**src/rtl/bmp_pkg.sv**
```systemverilog
// Shared types and constants for the binary max-pool stage: one-hot state
// encoding, sentinel word, legal image sizes and the header decode helper.
package bmp_pkg;

  typedef enum logic [3:0] {
    S_IDLE = 4'b0001,
    S_HDR  = 4'b0010,
    S_ROWS = 4'b0100,
    S_DONE = 4'b1000
  } state_t;

  localparam logic [15:0] SENTINEL   = 16'h00FF;
  localparam logic [4:0]  N_8        = 5'd8;
  localparam logic [4:0]  N_10       = 5'd10;
  localparam logic [4:0]  N_14       = 5'd14;
  localparam int          POOL_CELLS = 7;

  // Only 8, 10 and 14 are legal sizes; the sentinel and anything else end the run.
  function automatic logic hdr_valid(input logic [15:0] hdr);
    logic [4:0] n;
    n = hdr[4:0];
    return (hdr != SENTINEL) && ((n == N_8) || (n == N_10) || (n == N_14));
  endfunction

endpackage

```
**src/rtl/pool_cell.sv**
```systemverilog
// One output pixel of the 2x2 binary max pool: OR of two adjacent bits from
// an even row and the two bits below them in the following odd row.
module pool_cell (
  input  logic [1:0] i_top,
  input  logic [1:0] i_bot,
  output logic       o_pool
);

  assign o_pool = |{i_top, i_bot};

endmodule

```
**src/rtl/binary_maxpool.sv**
```systemverilog
// 2x2 stride-2 binary max pool between input and output SRAMs, image after image
// until a sentinel/invalid header. Macro BMP_HEADER_WRITE_EN adds output headers and terminator.
module binary_maxpool
  import bmp_pkg::*;
#(
  parameter int DATA_W = 16,
  parameter int ADDR_W = 12
) (
  input  logic              clk,
  input  logic              reset_b,
  input  logic              dut_run,
  output logic              dut_busy,
  output logic [ADDR_W-1:0] dut_sram_read_address,
  input  logic [DATA_W-1:0] sram_dut_read_data,
  output logic [ADDR_W-1:0] dut_sram_write_address,
  output logic [DATA_W-1:0] dut_sram_write_data,
  output logic              dut_sram_write_enable
);

  // state  | meaning
  // S_IDLE | waiting for dut_run, addresses at 0
  // S_HDR  | header address presented, then header decoded one cycle later
  // S_ROWS | N row reads on consecutive cycles
  // S_DONE | final write drains, addresses cleared

  state_t                  r_state, w_state_nxt;
  logic                    r_hdr_v;
  logic [4:0]              r_n, r_row_cnt;
  logic [ADDR_W-1:0]       r_rd_addr, r_wr_addr;
  logic                    r_dv, r_dodd;
  logic [2*POOL_CELLS-1:0] r_even;
  logic                    r_wr_en;
  logic [DATA_W-1:0]       r_wr_data;

  logic                    w_hdr_ok, w_last_row;
  logic [POOL_CELLS-1:0]   w_pool, w_mask;
  logic [DATA_W-1:0]       w_wr_row;

  for (genvar j = 0; j < POOL_CELLS; j++) begin : g_pool
    pool_cell u_cell (
      .i_top  (r_even[2*j+1:2*j]),
      .i_bot  (sram_dut_read_data[2*j+1:2*j]),
      .o_pool (w_pool[j])
    );
  end

  always_comb begin
    for (int j = 0; j < POOL_CELLS; j++) begin
      w_mask[j] = (5'(2*j) < r_n);
    end
    w_wr_row = DATA_W'(w_pool & w_mask);
  end

  always_ff @(posedge clk) begin
    if (!reset_b) r_state <= S_IDLE;
    else          r_state <= w_state_nxt;
  end

  always_comb begin
    w_state_nxt = r_state;
    w_hdr_ok    = hdr_valid(sram_dut_read_data[15:0]);
    w_last_row  = (r_row_cnt == r_n - 5'd1);
`ifdef BMP_HEADER_WRITE_EN
    dut_busy    = (r_state != S_IDLE);
`else
    dut_busy    = (r_state == S_HDR) || (r_state == S_ROWS);
`endif
    case (r_state)
      S_IDLE:  if (dut_run) w_state_nxt = S_HDR;
      S_HDR:   if (r_hdr_v) w_state_nxt = w_hdr_ok ? S_ROWS : S_DONE;
      S_ROWS:  if (w_last_row) w_state_nxt = S_HDR;
      S_DONE:  w_state_nxt = S_IDLE;
      default: w_state_nxt = S_IDLE;
    endcase
  end

  always_ff @(posedge clk) begin
    if (!reset_b) begin
      r_hdr_v   <= 1'b0;
      r_n       <= '0;
      r_row_cnt <= '0;
      r_rd_addr <= '0;
      r_wr_addr <= '0;
      r_dv      <= 1'b0;
      r_dodd    <= 1'b0;
      r_even    <= '0;
      r_wr_en   <= 1'b0;
      r_wr_data <= '0;
    end else begin
      r_hdr_v <= (r_state == S_HDR) && !r_hdr_v;
      r_dv    <= (r_state == S_ROWS);
      r_dodd  <= r_row_cnt[0];
      r_wr_en <= 1'b0;
      if (r_wr_en) r_wr_addr <= r_wr_addr + ADDR_W'(1);
      if (r_dv && !r_dodd) r_even <= sram_dut_read_data[2*POOL_CELLS-1:0];
      // Odd-row data completes a pooled row; it is written on the following cycle.
      if (r_dv && r_dodd) begin
        r_wr_en   <= 1'b1;
        r_wr_data <= w_wr_row;
      end
      case (r_state)
        S_HDR: begin
          if (r_hdr_v && w_hdr_ok) begin
            r_n       <= sram_dut_read_data[4:0];
            r_row_cnt <= '0;
            r_rd_addr <= r_rd_addr + ADDR_W'(1);
`ifdef BMP_HEADER_WRITE_EN
            r_wr_en   <= 1'b1;
            r_wr_data <= DATA_W'(sram_dut_read_data[4:1]);
`endif
          end
`ifdef BMP_HEADER_WRITE_EN
          else if (r_hdr_v) begin
            r_wr_en   <= 1'b1;
            r_wr_data <= DATA_W'(SENTINEL);
          end
`endif
        end
        S_ROWS: begin
          r_rd_addr <= r_rd_addr + ADDR_W'(1);
          r_row_cnt <= r_row_cnt + 5'd1;
        end
        S_DONE: begin
          r_rd_addr <= '0;
          r_wr_addr <= '0;
        end
        default: ;
      endcase
    end
  end

  assign dut_sram_read_address  = r_rd_addr;
  assign dut_sram_write_address = r_wr_addr;
  assign dut_sram_write_data    = r_wr_data;
  assign dut_sram_write_enable  = r_wr_en;

endmodule

```
**config.mk**
```make
export PLATFORM = ihp-sg13g2
export DESIGN_NAME = binary_maxpool
export DESIGN_NICKNAME = d
export VERILOG_FILES = /design/src/rtl/bmp_pkg.sv /design/src/rtl/pool_cell.sv /design/src/rtl/binary_maxpool.sv
export SDC_FILE = /design/constraint.sdc
export NUM_CORES = 1
export LEC_CHECK = 0
export BUFFER_PORTS_ARGS = -buffer_cell sg13g2_buf_4
export CAP_MARGIN = 20
export CORE_ASPECT_RATIO = 1.1
export CORE_MARGIN = 20
export CORE_UTILIZATION = 56
export CTS_BUF_LIST = sg13g2_buf_4 sg13g2_buf_8 sg13g2_buf_16
export CTS_CLUSTER_SIZE = 4
export DETAILED_ROUTE_END_ITERATION = 10
export GPL_ROUTABILITY_DRIVEN = 0
export PLACE_DENSITY = 0.83
export SLEW_MARGIN = 5
export SYNTH_ARGS = -nofsm -noshare
export SYNTH_HDL_FRONTEND = slang
export SYNTH_SLANG_ARGS = --single-unit
```
**constraint.sdc**
```tcl
create_clock -name clk -period 1.5 [get_ports clk]
set_input_delay 0.15 -clock clk [delete_from_list [all_inputs] [get_ports clk]]
set_output_delay 0.15 -clock clk [all_outputs]
set_load 0.02 [all_outputs]
```
==> results of run 1 <==
## metrics by stage
stage	util	instances	cell area, um^2	hold slack [ps]	power (mW)
2_1_floorplan	-	438	6443	234.6	2.372
3_3_place_gp	0.7115	483	7111	288.2	2.410
3_5_place_dp	0.7115	483	7111	298.6	2.412
4_1_cts	0.8123	517	8118	40.99	4.654
5_1_grt	0.8130	518	8125	103.7	4.753
6_report	0.8130	518	8125	53.78	4.638
## flip-flops by register name (all words and copies together), names as in the netlist
name,cells
dut_sram_read_address,12
dut_sram_write_address,12
dut_sram_write_data,7
dut_sram_write_enable,1
r_dodd,1
r_dv,1
r_even,14
r_hdr_v,1
r_n,5
r_row_cnt,5
r_state,4
## tightest hold or removal path, stage by stage
cell	delay, ps
sg13g2_buf_4	60
sg13g2_inv_1	40
sg13g2_nor3_1	40
sg13g2_a21oi_1	40
sg13g2_or4_1	80
sg13g2_o21ai_1	60
## where the power goes
group          internal (mW)  switching (mW)
combinational         0.0616          0.0802
sequential              2.27         0.00472
clock                   1.63           0.587
total                   3.97           0.672
## cell usage in the layout (no fill, tap or decap)
cell | netlist | layout
sg13g2_buf_1 | 22 | 21
sg13g2_xor2_1 | 8 | 8
sg13g2_a21o_1 | 3 | 3
sg13g2_or2_1 | 4 | 4
sg13g2_tiehi | 1 | 63
sg13g2_nand4_1 | 10 | 10
sg13g2_nand3b_1 | 3 | 3
sg13g2_nand3_1 | 12 | 12
sg13g2_xnor2_1 | 10 | 10
sg13g2_nand2_1 | 36 | 36
sg13g2_nor4_2 | 1 | 1
sg13g2_nand2b_1 | 19 | 19
sg13g2_nor4_1 | 8 | 8
sg13g2_and3_1 | 2 | 2
sg13g2_inv_1 | 14 | 15
sg13g2_or3_1 | 12 | 12
sg13g2_dfrbpq_1 | 63 | 63
sg13g2_nor2_2 | 1 | 1
sg13g2_nor2_1 | 32 | 32
sg13g2_buf_16 | 0 | 16
sg13g2_o21ai_1 | 19 | 19
sg13g2_nor2b_2 | 1 | 1
sg13g2_buf_4 | 2 | 50
sg13g2_a21oi_2 | 1 | 1
sg13g2_or4_1 | 3 | 3
sg13g2_and4_1 | 2 | 2
sg13g2_a221oi_1 | 1 | 1
sg13g2_tielo | 1 | 9
sg13g2_and2_1 | 8 | 8
sg13g2_nor3_1 | 7 | 7
sg13g2_or3_2 | 3 | 3
sg13g2_mux2_1 | 1 | 1
sg13g2_nor2b_1 | 7 | 7
sg13g2_a22oi_1 | 2 | 2
sg13g2_dlygate4sd3_1 | 0 | 16
sg13g2_a21oi_1 | 49 | 49
## per-layer routing
| layer | vias up | part of all wire |
|---|---|---|
| Metal2 | 1295 | 0.56 |
| Metal4 | 0 | 0.041 |
| Metal1 | 1540 | - |
| Metal3 | 85 | 0.40 |
| Metal5 | - | 0 |
## layout make-up
class	count	area [um^2]
Clock buffer	17	740.3
Multi-Input combinational cell	265	2569
Timing Repair Buffer	86	1125
Sequential cell	63	3086
Fill cell	361	1869
Clock inverter	1	5.443
Inverter	14	76.20
Tie cell	72	522.5
## worst min-delay path by stage
stage	endpoint	cells after the start	slack, ps
finish	r_state[1]	6	50
floorplan	r_state[0]	1	230
global route	r_state[1]	6	100
detailed placement	r_even[5]	2	300
CTS	r_state[1]	6	40
global placement	dut_sram_write_data[6]	2	290
## cell families after synthesis
logic type,after synthesis,synth area share
multiplexers,1,0.003057
AO/OA/AOI/OAI,75,0.1189
XOR/XNOR,18,0.04402
AND/OR/NAND/NOR,171,0.2669
buffers and inverters,38,0.04464
flip-flops,63,0.5200
other,2,0.002446
## repair_timing
item                       CTS  global route
setup buffers                0             1
hold buffers                16             0
hold endpoints to repair    28             0
setup endpoints to repair    0             1
gates resized for setup      0             0
==> reports/qor.log, run 1 <==
qor: timing.clock-skew-final 2.829 ps
qor: place.detailedPlace.worstSlack 225.4 ps
qor: route.detail_route.drc_violations 0
qor: power.leakage 184.5 nW
qor: logic_synthesis.post-synth-top-count-cell sg13g2_dfrbpq_1
qor: logic_synthesis.post_synthesis_sequential_area_ratio 0.5200
qor: setup_path.worst_path_dominant_cell_family buffers and inverters
qor: timing.drv_fanout 1
qor: logic_synthesis.netlist_top_cells_area sg13g2_dfrbpq_1 (52%), sg13g2_a21oi_1 (7.5%), sg13g2_nand2_1 (4.4%)
qor: logic_synthesis.synth.distinct_cells 34
qor: logic_synthesis.netlist_top_cells_count sg13g2_dfrbpq_1 (63), sg13g2_a21oi_1 (49), sg13g2_nand2_1 (36), sg13g2_nor2_1 (32), sg13g2_buf_1 (22)
qor: floorplan.floorplan.rows 27
qor: timing.setup_tns 0 ps
qor: timing.timing.slew.headroom 0.8673
qor: global_routing.first_global_vias 2926
qor: cts.ctsHtreeMaxLevel 4
qor: setup_path.cp-end-kind output pin
qor: place.placement.io_buffers 49
qor: power.peakVddDrop 11.89 mV
qor: cts.clock_latency 460 ps
qor: global_routing.global_route.overflow_total 0
qor: global_routing.grt_pass1_wl 18650 um
qor: setup_path.crit_type register to output pin
qor: cts.cts.root.buffer_cell sg13g2_buf_4
qor: route.routed-wl-metal4 469 um
qor: setup_path.crit_path_end dut_busy
qor: cts.cts_max_path_buffers 2
qor: cts.numCtsBuffers 17
qor: floorplan.dieWidth 138.2 um
qor: place.place.detailed.hpwl 8507 um
qor: setup_path.cp_cell_sequence buf_1 -> nand3b_1 -> o21ai_1 -> buf_4
qor: timing.final_hold_viol_count 0
qor: setup_path.worstSetupStartpointType register
qor: layout.number_of_diodes_added_for_antenna_fixing 0
qor: outcome.violations fanout limit
qor: layout.layout-area-overhead-vs-synth 36.90%
qor: route.viasPerCell 5.637
qor: layout.final_layout_size_suffix_gt1_frac 0.1409
qor: setup_path.worst_r2r_path_cells 5
qor: timing.max_slew_violations 0
qor: logic_synthesis.synth_ff_type sg13g2_dfrbpq_1
qor: route.first_iter_violations 132
qor: route.wl_per_cell 22.05 um
qor: global_routing.grt.metal4_usage 0
qor: logic_synthesis.synth.largest_area_cell sg13g2_dfrbpq_1
qor: setup_path.critPathArrivalTime 1220 ps
qor: floorplan.nWellTaps 0
qor: floorplan.pin_count 61
qor: global_routing.grt_use_metal3 0.1115
qor: cts.tritoncts built
qor: cts.clk_pin_slew_worst_paths 30 ps
qor: setup_path.cpPeakStageDelay 240 ps
qor: outcome.run_status finished with violations
qor: route.drt_pre_antenna_iters 4
qor: logic_synthesis.netlist.area_leader.share 0.5200
qor: setup_path.path_depth 4
qor: timing.final-setup-viol-count 0
qor: logic_synthesis.synthesized_area 5935 um^2
qor: worst_hold_path.min_from dut_run
qor: global_routing.antenna_found_initial 0
qor: logic_synthesis.postSynthCellCount 368
qor: setup_path.crit_fanout 8
qor: timing.period_minus_slack 1365 ps
qor: route.metal3_wirelength 4531 um
qor: flow_run.maxCapViolations 0
qor: route.ant_nets 0
qor: worst_hold_path.holdCritPathClass primary input to register
qor: timing.setup_repair_after_global_routing_missed_its_margin no
qor: global_routing.groute.usage.overall 0.08055
qor: floorplan.floorplan.initialDensity 0.5939
qor: power.cellPowerDensity 570.8 nW/um^2
qor: setup_path.regToRegEndpoint dut_sram_write_address[11]
qor: global_routing.globalRoute.busiestLayer Metal2
qor: floorplan.die_area 20440 um^2
qor: setup_path.cpMaxStageDelayCell sg13g2_dfrbpq_1
qor: global_routing.metal2_usage 0.2267
qor: timing.final.period_utilization 0.9103
qor: layout.finish.net_count 538
qor: floorplan.core-area 9994 um^2
qor: route.wl_metal2 6423 um
qor: setup_path.critical_path.startpoint r_state[2]
qor: floorplan.fp.dieH 148.0 um
qor: route.routed-via-count 2920
qor: route.total_wirelength_of_the_detailed_routed_design 11420 um
qor: timing.actual_transition_at_the_worst_max_transition_pin 332.7 ps
qor: setup_path.critical_path.reg2reg.startpoint dut_sram_write_enable
qor: setup_path.cp_data_required_time 1350 ps
qor: logic_synthesis.yosysWarnings 1
qor: logic_synthesis.synth.ff_latch_count 63
qor: logic_synthesis.synthesis.area_per_instance 16.13 um^2
qor: cts.clock-sinks 63
qor: timing.maxClockFrequency 0.7324 GHz
qor: setup_path.worst-r2r-setup-slack 210 ps
qor: setup_path.critical_path_buf_inv_count 2
qor: global_routing.grt_max_degree 17
qor: timing.worst_slack 134.6 ps
Power figures use the tool's default switching activity.
==> run 2, diff against run 1 <==
SYNTH_HIERARCHICAL = 1   (was unset)
==> reports/qor.log, run 2 <==
qor: outcome.violations fanout limit [unchanged]
qor: layout.nFillCells 371 [was 361]
qor: route.drt_pre_antenna_iters 4 [unchanged]
qor: floorplan.core-area 10040 um^2 [was 9994 um^2]
qor: flow_run.maxCapViolations 0 [unchanged]
qor: power.netSwitchingPower 0.6765 mW [was 0.6721 mW]
qor: power.power.sequential.fraction 0.490 [was 0.491]
qor: timing.final.period_utilization 0.9318 [was 0.9103]
qor: floorplan.pin_count 61 [unchanged]
qor: logic_synthesis.post_synthesis_sequential_area_ratio 0.5156 [was 0.5200]
qor: layout.regArea 3086 um^2 [unchanged]
qor: floorplan.floorplan.initialDensity 0.5960 [was 0.5939]
qor: cts.clk_pin_slew_worst_paths 30 ps [about the same]
qor: logic_synthesis.yosysWarnings 10 [was 1]
qor: route.ant_nets 0 [unchanged]
qor: logic_synthesis.netlist_top_cells_count sg13g2_dfrbpq_1 (63), sg13g2_nor2_1 (46), sg13g2_a21oi_1 (37), sg13g2_nand2_1 (37), sg13g2_o21ai_1 (22) [was sg13g2_dfrbpq_1 (63), sg13g2_a21oi_1 (49), sg13g2_nand2_1 (36), sg13g2_nor2_1 (32), sg13g2_buf_1 (22)]
qor: timing.setup_tns 0 ps [unchanged]
qor: layout.number_of_diodes_added_for_antenna_fixing 0 [unchanged]
qor: place.placement.io_buffers 49 [unchanged]
qor: logic_synthesis.netlist.area_leader.share 0.5156 [was 0.5200]
qor: global_routing.grt_max_degree 17 [unchanged]
qor: logic_synthesis.synth_xor_area_frac 0.05577 [was 0.04402]
qor: logic_synthesis.synthesized_area 5986 um^2 [was 5935 um^2]
qor: layout.layout-area-overhead-vs-synth 37.19% [was 36.90%]
qor: logic_synthesis.post-synth-top-count-cell sg13g2_dfrbpq_1 [unchanged]
qor: cts.cts.root.buffer_cell sg13g2_buf_4 [unchanged]
qor: floorplan.nWellTaps 0 [unchanged]
qor: power.p_sw_frac 0.1456 [was 0.1449]
qor: logic_synthesis.yosys.area_share.simple 0.2674 [was 0.2669]
qor: route.wl_metal2 6852 um [was 6423 um]
qor: setup_path.worstSetupStartpointType register [unchanged]
qor: setup_path.cp_cell_sequence buf_2 -> nand2b_1 -> nor3_2 -> or2_1 -> buf_4 [was buf_1 -> nand3b_1 -> o21ai_1 -> buf_4]
qor: layout.post-route-util 0.8177 [was 0.8130]
qor: route.total_wirelength_of_the_detailed_routed_design 12130 um [was 11420 um]
qor: setup_path.cpMaxStageDelayCell sg13g2_dfrbpq_1 [unchanged]
qor: power.peakVddDrop 10.40 mV [was 11.89 mV]
qor: route.detail_route.drc_violations 0 [unchanged]
qor: timing.maxClockFrequency 0.7155 GHz [was 0.7324 GHz]
qor: setup_path.cp-end-kind output pin [unchanged]
qor: place.place.detailed.hpwl 8627 um [was 8507 um]
qor: power.cellPowerDensity 565.9 nW/um^2 [was 570.8 nW/um^2]
qor: cts.clock-sinks 63 [unchanged]
qor: logic_synthesis.synth_ff_type sg13g2_dfrbpq_1 [unchanged]
qor: global_routing.global_route.overflow_total 0 [unchanged]
qor: layout.final_layout_size_suffix_gt1_frac 0.1448 [was 0.1409]
qor: floorplan.dieWidth 138.6 um [was 138.2 um]
qor: logic_synthesis.synth.distinct_cells 33 [was 34]
qor: cts.numCtsBuffers 17 [unchanged]
qor: logic_synthesis.netlist_top_cells_area sg13g2_dfrbpq_1 (52%), sg13g2_a21oi_1 (5.6%), sg13g2_nor2_1 (5.6%) [was sg13g2_dfrbpq_1 (52%), sg13g2_a21oi_1 (7.5%), sg13g2_nand2_1 (4.4%)]
qor: setup_path.cpPeakStageDelay 250 ps [was 240 ps]
qor: setup_path.worst_r2r_path_cells 9 [was 5]
qor: route.first_iter_violations 232 [was 132]
qor: outcome.run_status finished with violations [unchanged]
qor: power.cell_internal_pwr 3.970 mW [was 3.965 mW]
qor: setup_path.crit_type register to output pin [unchanged]
qor: layout.layout.cells.most_common_list sg13g2_dfrbpq_1 (63), sg13g2_tiehi (63), sg13g2_buf_4 (50) [unchanged]
qor: timing.period_minus_slack 1398 ps [was 1365 ps]
qor: logic_synthesis.synth.largest_area_cell sg13g2_dfrbpq_1 [unchanged]
qor: cts.ctsHtreeMaxLevel 4 [unchanged]
qor: cts.cts_max_path_buffers 2 [unchanged]
qor: floorplan.die_area 20570 um^2 [was 20440 um^2]
qor: floorplan.fp.dieH 148.4 um [was 148.0 um]
qor: timing.timing.slew.headroom 0.8680 [was 0.8673]
qor: timing.final-setup-viol-count 0 [unchanged]
qor: layout.largest_register_ffs 14 [unchanged]
qor: global_routing.antenna_found_initial 0 [unchanged]
qor: setup_path.cp_data_required_time 1350 ps [about the same]
qor: timing.max_slew_violations 0 [unchanged]
qor: timing.clock-skew-final 3.576 ps [was 2.829 ps]
qor: route.metal3_wirelength 4536 um [was 4531 um]
qor: worst_hold_path.holdCritPathClass primary input to register [unchanged]
qor: power.clockPowerShare 0.478 [about the same]
qor: power.leakage 179.7 nW [was 184.5 nW]
qor: cts.tritoncts built [unchanged]
qor: logic_synthesis.synth_comb_area_leader simple AND/OR/NAND/NOR gates [unchanged]
qor: global_routing.grt_pass1_wl 18950 um [was 18650 um]
qor: setup_path.critPathArrivalTime 1250 ps [was 1220 ps]
qor: timing.setup_repair_after_global_routing_missed_its_margin no [unchanged]
qor: timing.actual_transition_at_the_worst_max_transition_pin 331.0 ps [was 332.7 ps]
qor: layout.finish.net_count 545 [was 538]
qor: cts.clock_latency 460 ps [about the same]
qor: setup_path.crit_fanout 7 [was 8]
qor: floorplan.floorplan.rows 27 [unchanged]
qor: route.viasPerCell 5.741 [was 5.637]
qor: global_routing.groute.usage.overall 0.08281 [was 0.08055]
qor: worst_hold_path.hold-path-cell-count 5 [was 6]
qor: logic_synthesis.postSynthCellCount 371 [was 368]
qor: logic_synthesis.synthesis.area_per_instance 16.13 um^2 [about the same]
qor: timing.drv_fanout 1 [unchanged]
qor: global_routing.first_global_vias 2872 [was 2926]
qor: timing.final_hold_viol_count 0 [unchanged]
qor: logic_synthesis.synth-compound-area-share 0.1052 [was 0.1189]
qor: layout.top_register r_even [unchanged]
qor: logic_synthesis.synth.ff_latch_count 63 [unchanged]
qor: layout.multi_input_comb_area 2640 um^2 [was 2569 um^2]
qor: route.routed-via-count 3014 [was 2920]
qor: route.wl_per_cell 23.11 um [was 22.05 um]
qor: logic_synthesis.post_synth_mux_area_share 0.009094 [was 0.003057]
qor: power.share_comb_of_total_power 0.032 [was 0.031]
qor: route.routed-wl-metal4 744 um [was 469 um]
qor: power.total_power 4.647 mW [was 4.638 mW]
-- run 2: path summary, 6_finish.rpt --
kind,from,slack (ps),endpoint
worst min-delay path,dut_run,50,r_state[3]
worst max-delay path,r_state[2],100,dut_busy
worst max register to register,r_state[2],140,dut_sram_read_address[7]
worst min register to register,r_hdr_v,300,r_hdr_v
-- run 2: cells by family (layout without fill, tap and decap cells) --
family	Yosys count	after routing
buffers and inverters	37	121
AOI/OAI and AO/OA	66	66
muxes	3	3
DFF	63	63
and+or+nand+nor	177	177
other	2	72
xor gates and xnor gates	23	23
-- run 2: cell type report --
class	count	area share
Clock inverter	1	0.0006628
Tie cell	72	0.06363
Clock buffer	17	0.09015
Timing Repair Buffer	89	0.1390
Sequential cell	63	0.3758
Multi-Input combinational cell	269	0.3215
Inverter	14	0.009280
-- run 2: metal layers --
| layer | share of wire | up-vias | GRT usage |
|---|---|---|---|
| Metal1 | - | 1543 | - |
| Metal2 | 0.56 | 1332 | 0.2420 |
| Metal3 | 0.37 | 139 | 0.1064 |
| Metal4 | 0.061 | 0 | 0.002067 |
| Metal5 | 0 | - | 0 |
-- run 2: through the flow --
step / instance area (um^2) / worst slack (ps) / std cells / hold WS (ps)
2_1_floorplan: 6494 / 396.1 / 441 / 255.8
3_3_place_gp: 7161 / 259.7 / 487 / 284.3
3_5_place_dp: 7161 / 151.5 / 487 / 283.5
4_1_cts: 8159 / 1.040 / 520 / 44.61
5_1_grt: 8212 / 8.822 / 525 / 68.51
6_report: 8212 / 102.3 / 525 / 52.49
-- run 2: critical path, delay by kind of cell (launching register included) --
| kind | cells | cell delay, ps |
|---|---|---|
| DFF | 1 | 250 |
| buffers and inverters | 2 | 230 |
| and+or+nand+nor | 3 | 310 |
-- run 2: power by group through the flow --
stage	clock (mW)	sequential (mW)	combinational, mW
6_report	2.22	2.28	0.149
4_1_cts	2.24	2.28	0.141
3_5_place_dp	0	2.30	0.116
5_1_grt	2.32	2.28	0.163
2_1_floorplan	0	2.30	0.0781
3_3_place_gp	0	2.30	0.113
-- run 2: what timing repair did --
item                       CTS  global route
setup endpoints to repair    1             2
hold buffers                15             0
resized for setup            1             3
pin swaps                    0             1
hold endpoints to repair    19             0
setup buffers                0             5
==> run 3, diff against run 2 <==
SETUP_SLACK_MARGIN = 0.15   (was unset)
==> reports/qor.log, run 3 (synthesis gave the netlist of run 2 again) <==
qor: outcome.run_status finished with violations [unchanged]
qor: outcome.violations fanout limit [unchanged]
qor: floorplan.floorplan.initialDensity 0.5960 [unchanged]
qor: floorplan.floorplan.rows 27 [unchanged]
qor: layout.largest_register_ffs 14 [unchanged]
qor: route.drt_pre_antenna_iters 4 [unchanged]
qor: global_routing.grt_max_degree 17 [unchanged]
qor: layout.top_register r_even [unchanged]
qor: timing.period_minus_slack 1300 ps [was 1398 ps]
qor: power.cellPowerDensity 561.3 nW/um^2 [was 565.9 nW/um^2]
qor: floorplan.core-area 10040 um^2 [unchanged]
qor: setup_path.crit_type register to register [was register to output pin]
qor: setup_path.cpMaxStageDelayCell sg13g2_dfrbpq_2 [was sg13g2_dfrbpq_1]
qor: setup_path.cp-end-kind register [was output pin]
qor: power.netSwitchingPower 0.6800 mW [was 0.6765 mW]
qor: cts.numCtsBuffers 17 [unchanged]
qor: cts.tritoncts built [unchanged]
qor: global_routing.first_global_vias 2878 [was 2872]
qor: floorplan.dieWidth 138.6 um [unchanged]
qor: setup_path.cpPeakStageDelay 220 ps [was 250 ps]
qor: timing.clock-skew-final 3.668 ps [was 3.576 ps]
qor: route.viasPerCell 5.687 [was 5.741]
qor: power.leakage 177.1 nW [was 179.7 nW]
qor: cts.clk_pin_slew_worst_paths 30 ps [about the same]
qor: global_routing.antenna_found_initial 0 [unchanged]
qor: timing.maxClockFrequency 0.7693 GHz [was 0.7155 GHz]
qor: floorplan.die_area 20570 um^2 [unchanged]
qor: timing.final.period_utilization 0.8666 [was 0.9318]
qor: timing.timing.slew.headroom 0.8679 [was 0.8680]
qor: cts.cts_max_path_buffers 2 [unchanged]
qor: timing.hold_slack 84.09 ps [was 52.49 ps]
qor: floorplan.nWellTaps 0 [unchanged]
qor: global_routing.global_route.overflow_total 0 [unchanged]
qor: route.wl_per_cell 23.13 um [was 23.11 um]
qor: route.first_iter_violations 238 [was 232]
qor: timing.max_slew_violations 0 [unchanged]
qor: layout.layout-area-overhead-vs-synth 38.44% [was 37.19%]
qor: global_routing.grt_pass1_wl 19100 um [was 18950 um]
qor: setup_path.cp_data_required_time 1840 ps [was 1350 ps]
qor: worst_hold_path.hold-path-cell-count 5 [unchanged]
qor: place.place.detailed.hpwl 8627 um [unchanged]
qor: timing.actual_transition_at_the_worst_max_transition_pin 331.3 ps [was 331.0 ps]
qor: layout.final_layout_size_suffix_gt1_frac 0.1544 [was 0.1448]
qor: power.peakVddDrop 10.51 mV [was 10.40 mV]
qor: cts.ctsHtreeMaxLevel 4 [unchanged]
qor: route.total_wirelength_of_the_detailed_routed_design 12280 um [was 12130 um]
qor: layout.number_of_diodes_added_for_antenna_fixing 0 [unchanged]
qor: route.routed-via-count 3020 [was 3014]
qor: setup_path.critical_path.reg2reg.startpoint r_state[2] [unchanged]
qor: worst_hold_path.holdCritPathClass primary input to register [unchanged]
qor: floorplan.fp.dieH 148.4 um [unchanged]
qor: setup_path.critical_path.most_common_cell sg13g2_buf_1
qor: power.power.sequential.fraction 0.490 [about the same]
qor: flow_run.maxCapViolations 0 [unchanged]
qor: floorplan.pin_count 61 [unchanged]
qor: route.detail_route.drc_violations 0 [unchanged]
qor: route.ant_nets 0 [unchanged]
qor: setup_path.critical_path.startpoint r_state[2] [unchanged]
qor: layout.finish.instance_area 8286 um^2 [was 8212 um^2]
qor: timing.setup_repair_after_global_routing_missed_its_margin no [unchanged]
qor: timing.final-setup-viol-count 0 [unchanged]
qor: setup_path.critPathArrivalTime 1640 ps [was 1250 ps]
qor: layout.finish.net_count 551 [was 545]
qor: layout.layout.cells.most_common sg13g2_tiehi
qor: setup_path.worstSetupStartpointType register [unchanged]
qor: timing.drv_fanout 1 [unchanged]
qor: setup_path.worst_r2r_path_cells 7 [was 9]
qor: power.cell_internal_pwr 3.971 mW [was 3.970 mW]
qor: setup_path.cp_cell_sequence buf_1 -> buf_1 -> xnor2_1 -> nor3_2 -> a21oi_2 -> nor3_1 -> mux2_1 [was buf_2 -> nand2b_1 -> nor3_2 -> or2_1 -> buf_4]
qor: power.share_comb_of_total_power 0.032 [about the same]
qor: place.placement.io_buffers 49 [unchanged]
qor: power.p_sw_frac 0.1462 [was 0.1456]
qor: layout.layout.cells.most_common_list sg13g2_tiehi (63), sg13g2_dfrbpq_1 (60), sg13g2_buf_4 (50) [was sg13g2_dfrbpq_1 (63), sg13g2_tiehi (63), sg13g2_buf_4 (50)]
qor: timing.final_hold_viol_count 0 [unchanged]
qor: cts.clock-sinks 63 [unchanged]
qor: cts.cts.root.buffer_cell sg13g2_buf_4 [unchanged]
qor: worst_hold_path.min_from dut_run [unchanged]
qor: place.placement.cell_area 7161 um^2 [unchanged]
qor: cts.clock_latency 460 ps [about the same]
qor: global_routing.groute.usage.overall 0.08369 [was 0.08281]
qor: power.clockPowerShare 0.478 [about the same]
qor: timing.setup_tns 0 ps [unchanged]
qor: setup_path.crit_fanout 6 [was 7]
==> run 3: per-stage QoR <==
stage | cells | setup slack, ps | power (mW) | util
after floorplan | 441 | 396.1 | 2.378 | -
after global placement | 487 | 259.7 | 2.416 | 0.7131
after detailed placement | 487 | 151.5 | 2.419 | 0.7131
after CTS | 522 | 150.3 | 4.664 | 0.8146
after global routing | 531 | 115.2 | 4.759 | 0.8251
final | 531 | 200.1 | 4.652 | 0.8251
==> run 3: cell type report <==
cell class | count | area, um^2
clock buffers | 17 | 740.3
tie cells | 72 | 522.5
clock inverters | 1 | 5.443
multi-input cells | 269 | 2647
inverters | 14 | 76.20
fillers | 366 | 1756
repair buffers | 95 | 1203
flip-flops and latches | 63 | 3092
==> run 3: final timing paths <==
check	slack, ps	to
worst min-delay path	80	r_state[0]
worst max-delay path	200	dut_sram_read_address[9]
worst max register to register	200	dut_sram_read_address[9]
worst min register to register	300	r_hdr_v
==> run 3: power groups by stage <==
| stage | Sequential [mW] | Combinational, mW | Clock, mW |
|---|---|---|---|
| 6_report | 2.28 | 0.150 | 2.22 |
| 2_1_floorplan | 2.30 | 0.0781 | 0 |
| 4_1_cts | 2.28 | 0.142 | 2.24 |
| 5_1_grt | 2.28 | 0.164 | 2.32 |
| 3_5_place_dp | 2.30 | 0.116 | 0 |
| 3_3_place_gp | 2.30 | 0.113 | 0 |
==> run 3: critical path: cells and delay by family (launching register included) <==
family	cells	cell delay [ps]
mux	1	210
simple gates	2	360
buf+inv	2	200
compound gates	1	90
xor+xnor	1	120
flops	1	220
==> run 3: repair_timing <==
item | in CTS | in global routing
resized for setup | 4 | 7
pin swaps | 1 | 5
setup buffers | 2 | 9
setup endpoints to repair | 1 | 9
hold buffers | 15 | 0
hold endpoints to repair | 19 | 0
==> run 3: layer usage <==
| layer | wire (um) | GRT usage | up-vias |
|---|---|---|---|
| Metal3 | 4602 | 0.1068 | 125 |
| Metal1 | - | - | 1554 |
| Metal2 | 7027 | 0.2445 | 1341 |
| Metal4 | 650 | 0.003215 | 0 |
| Metal5 | 0 | 0 | - |
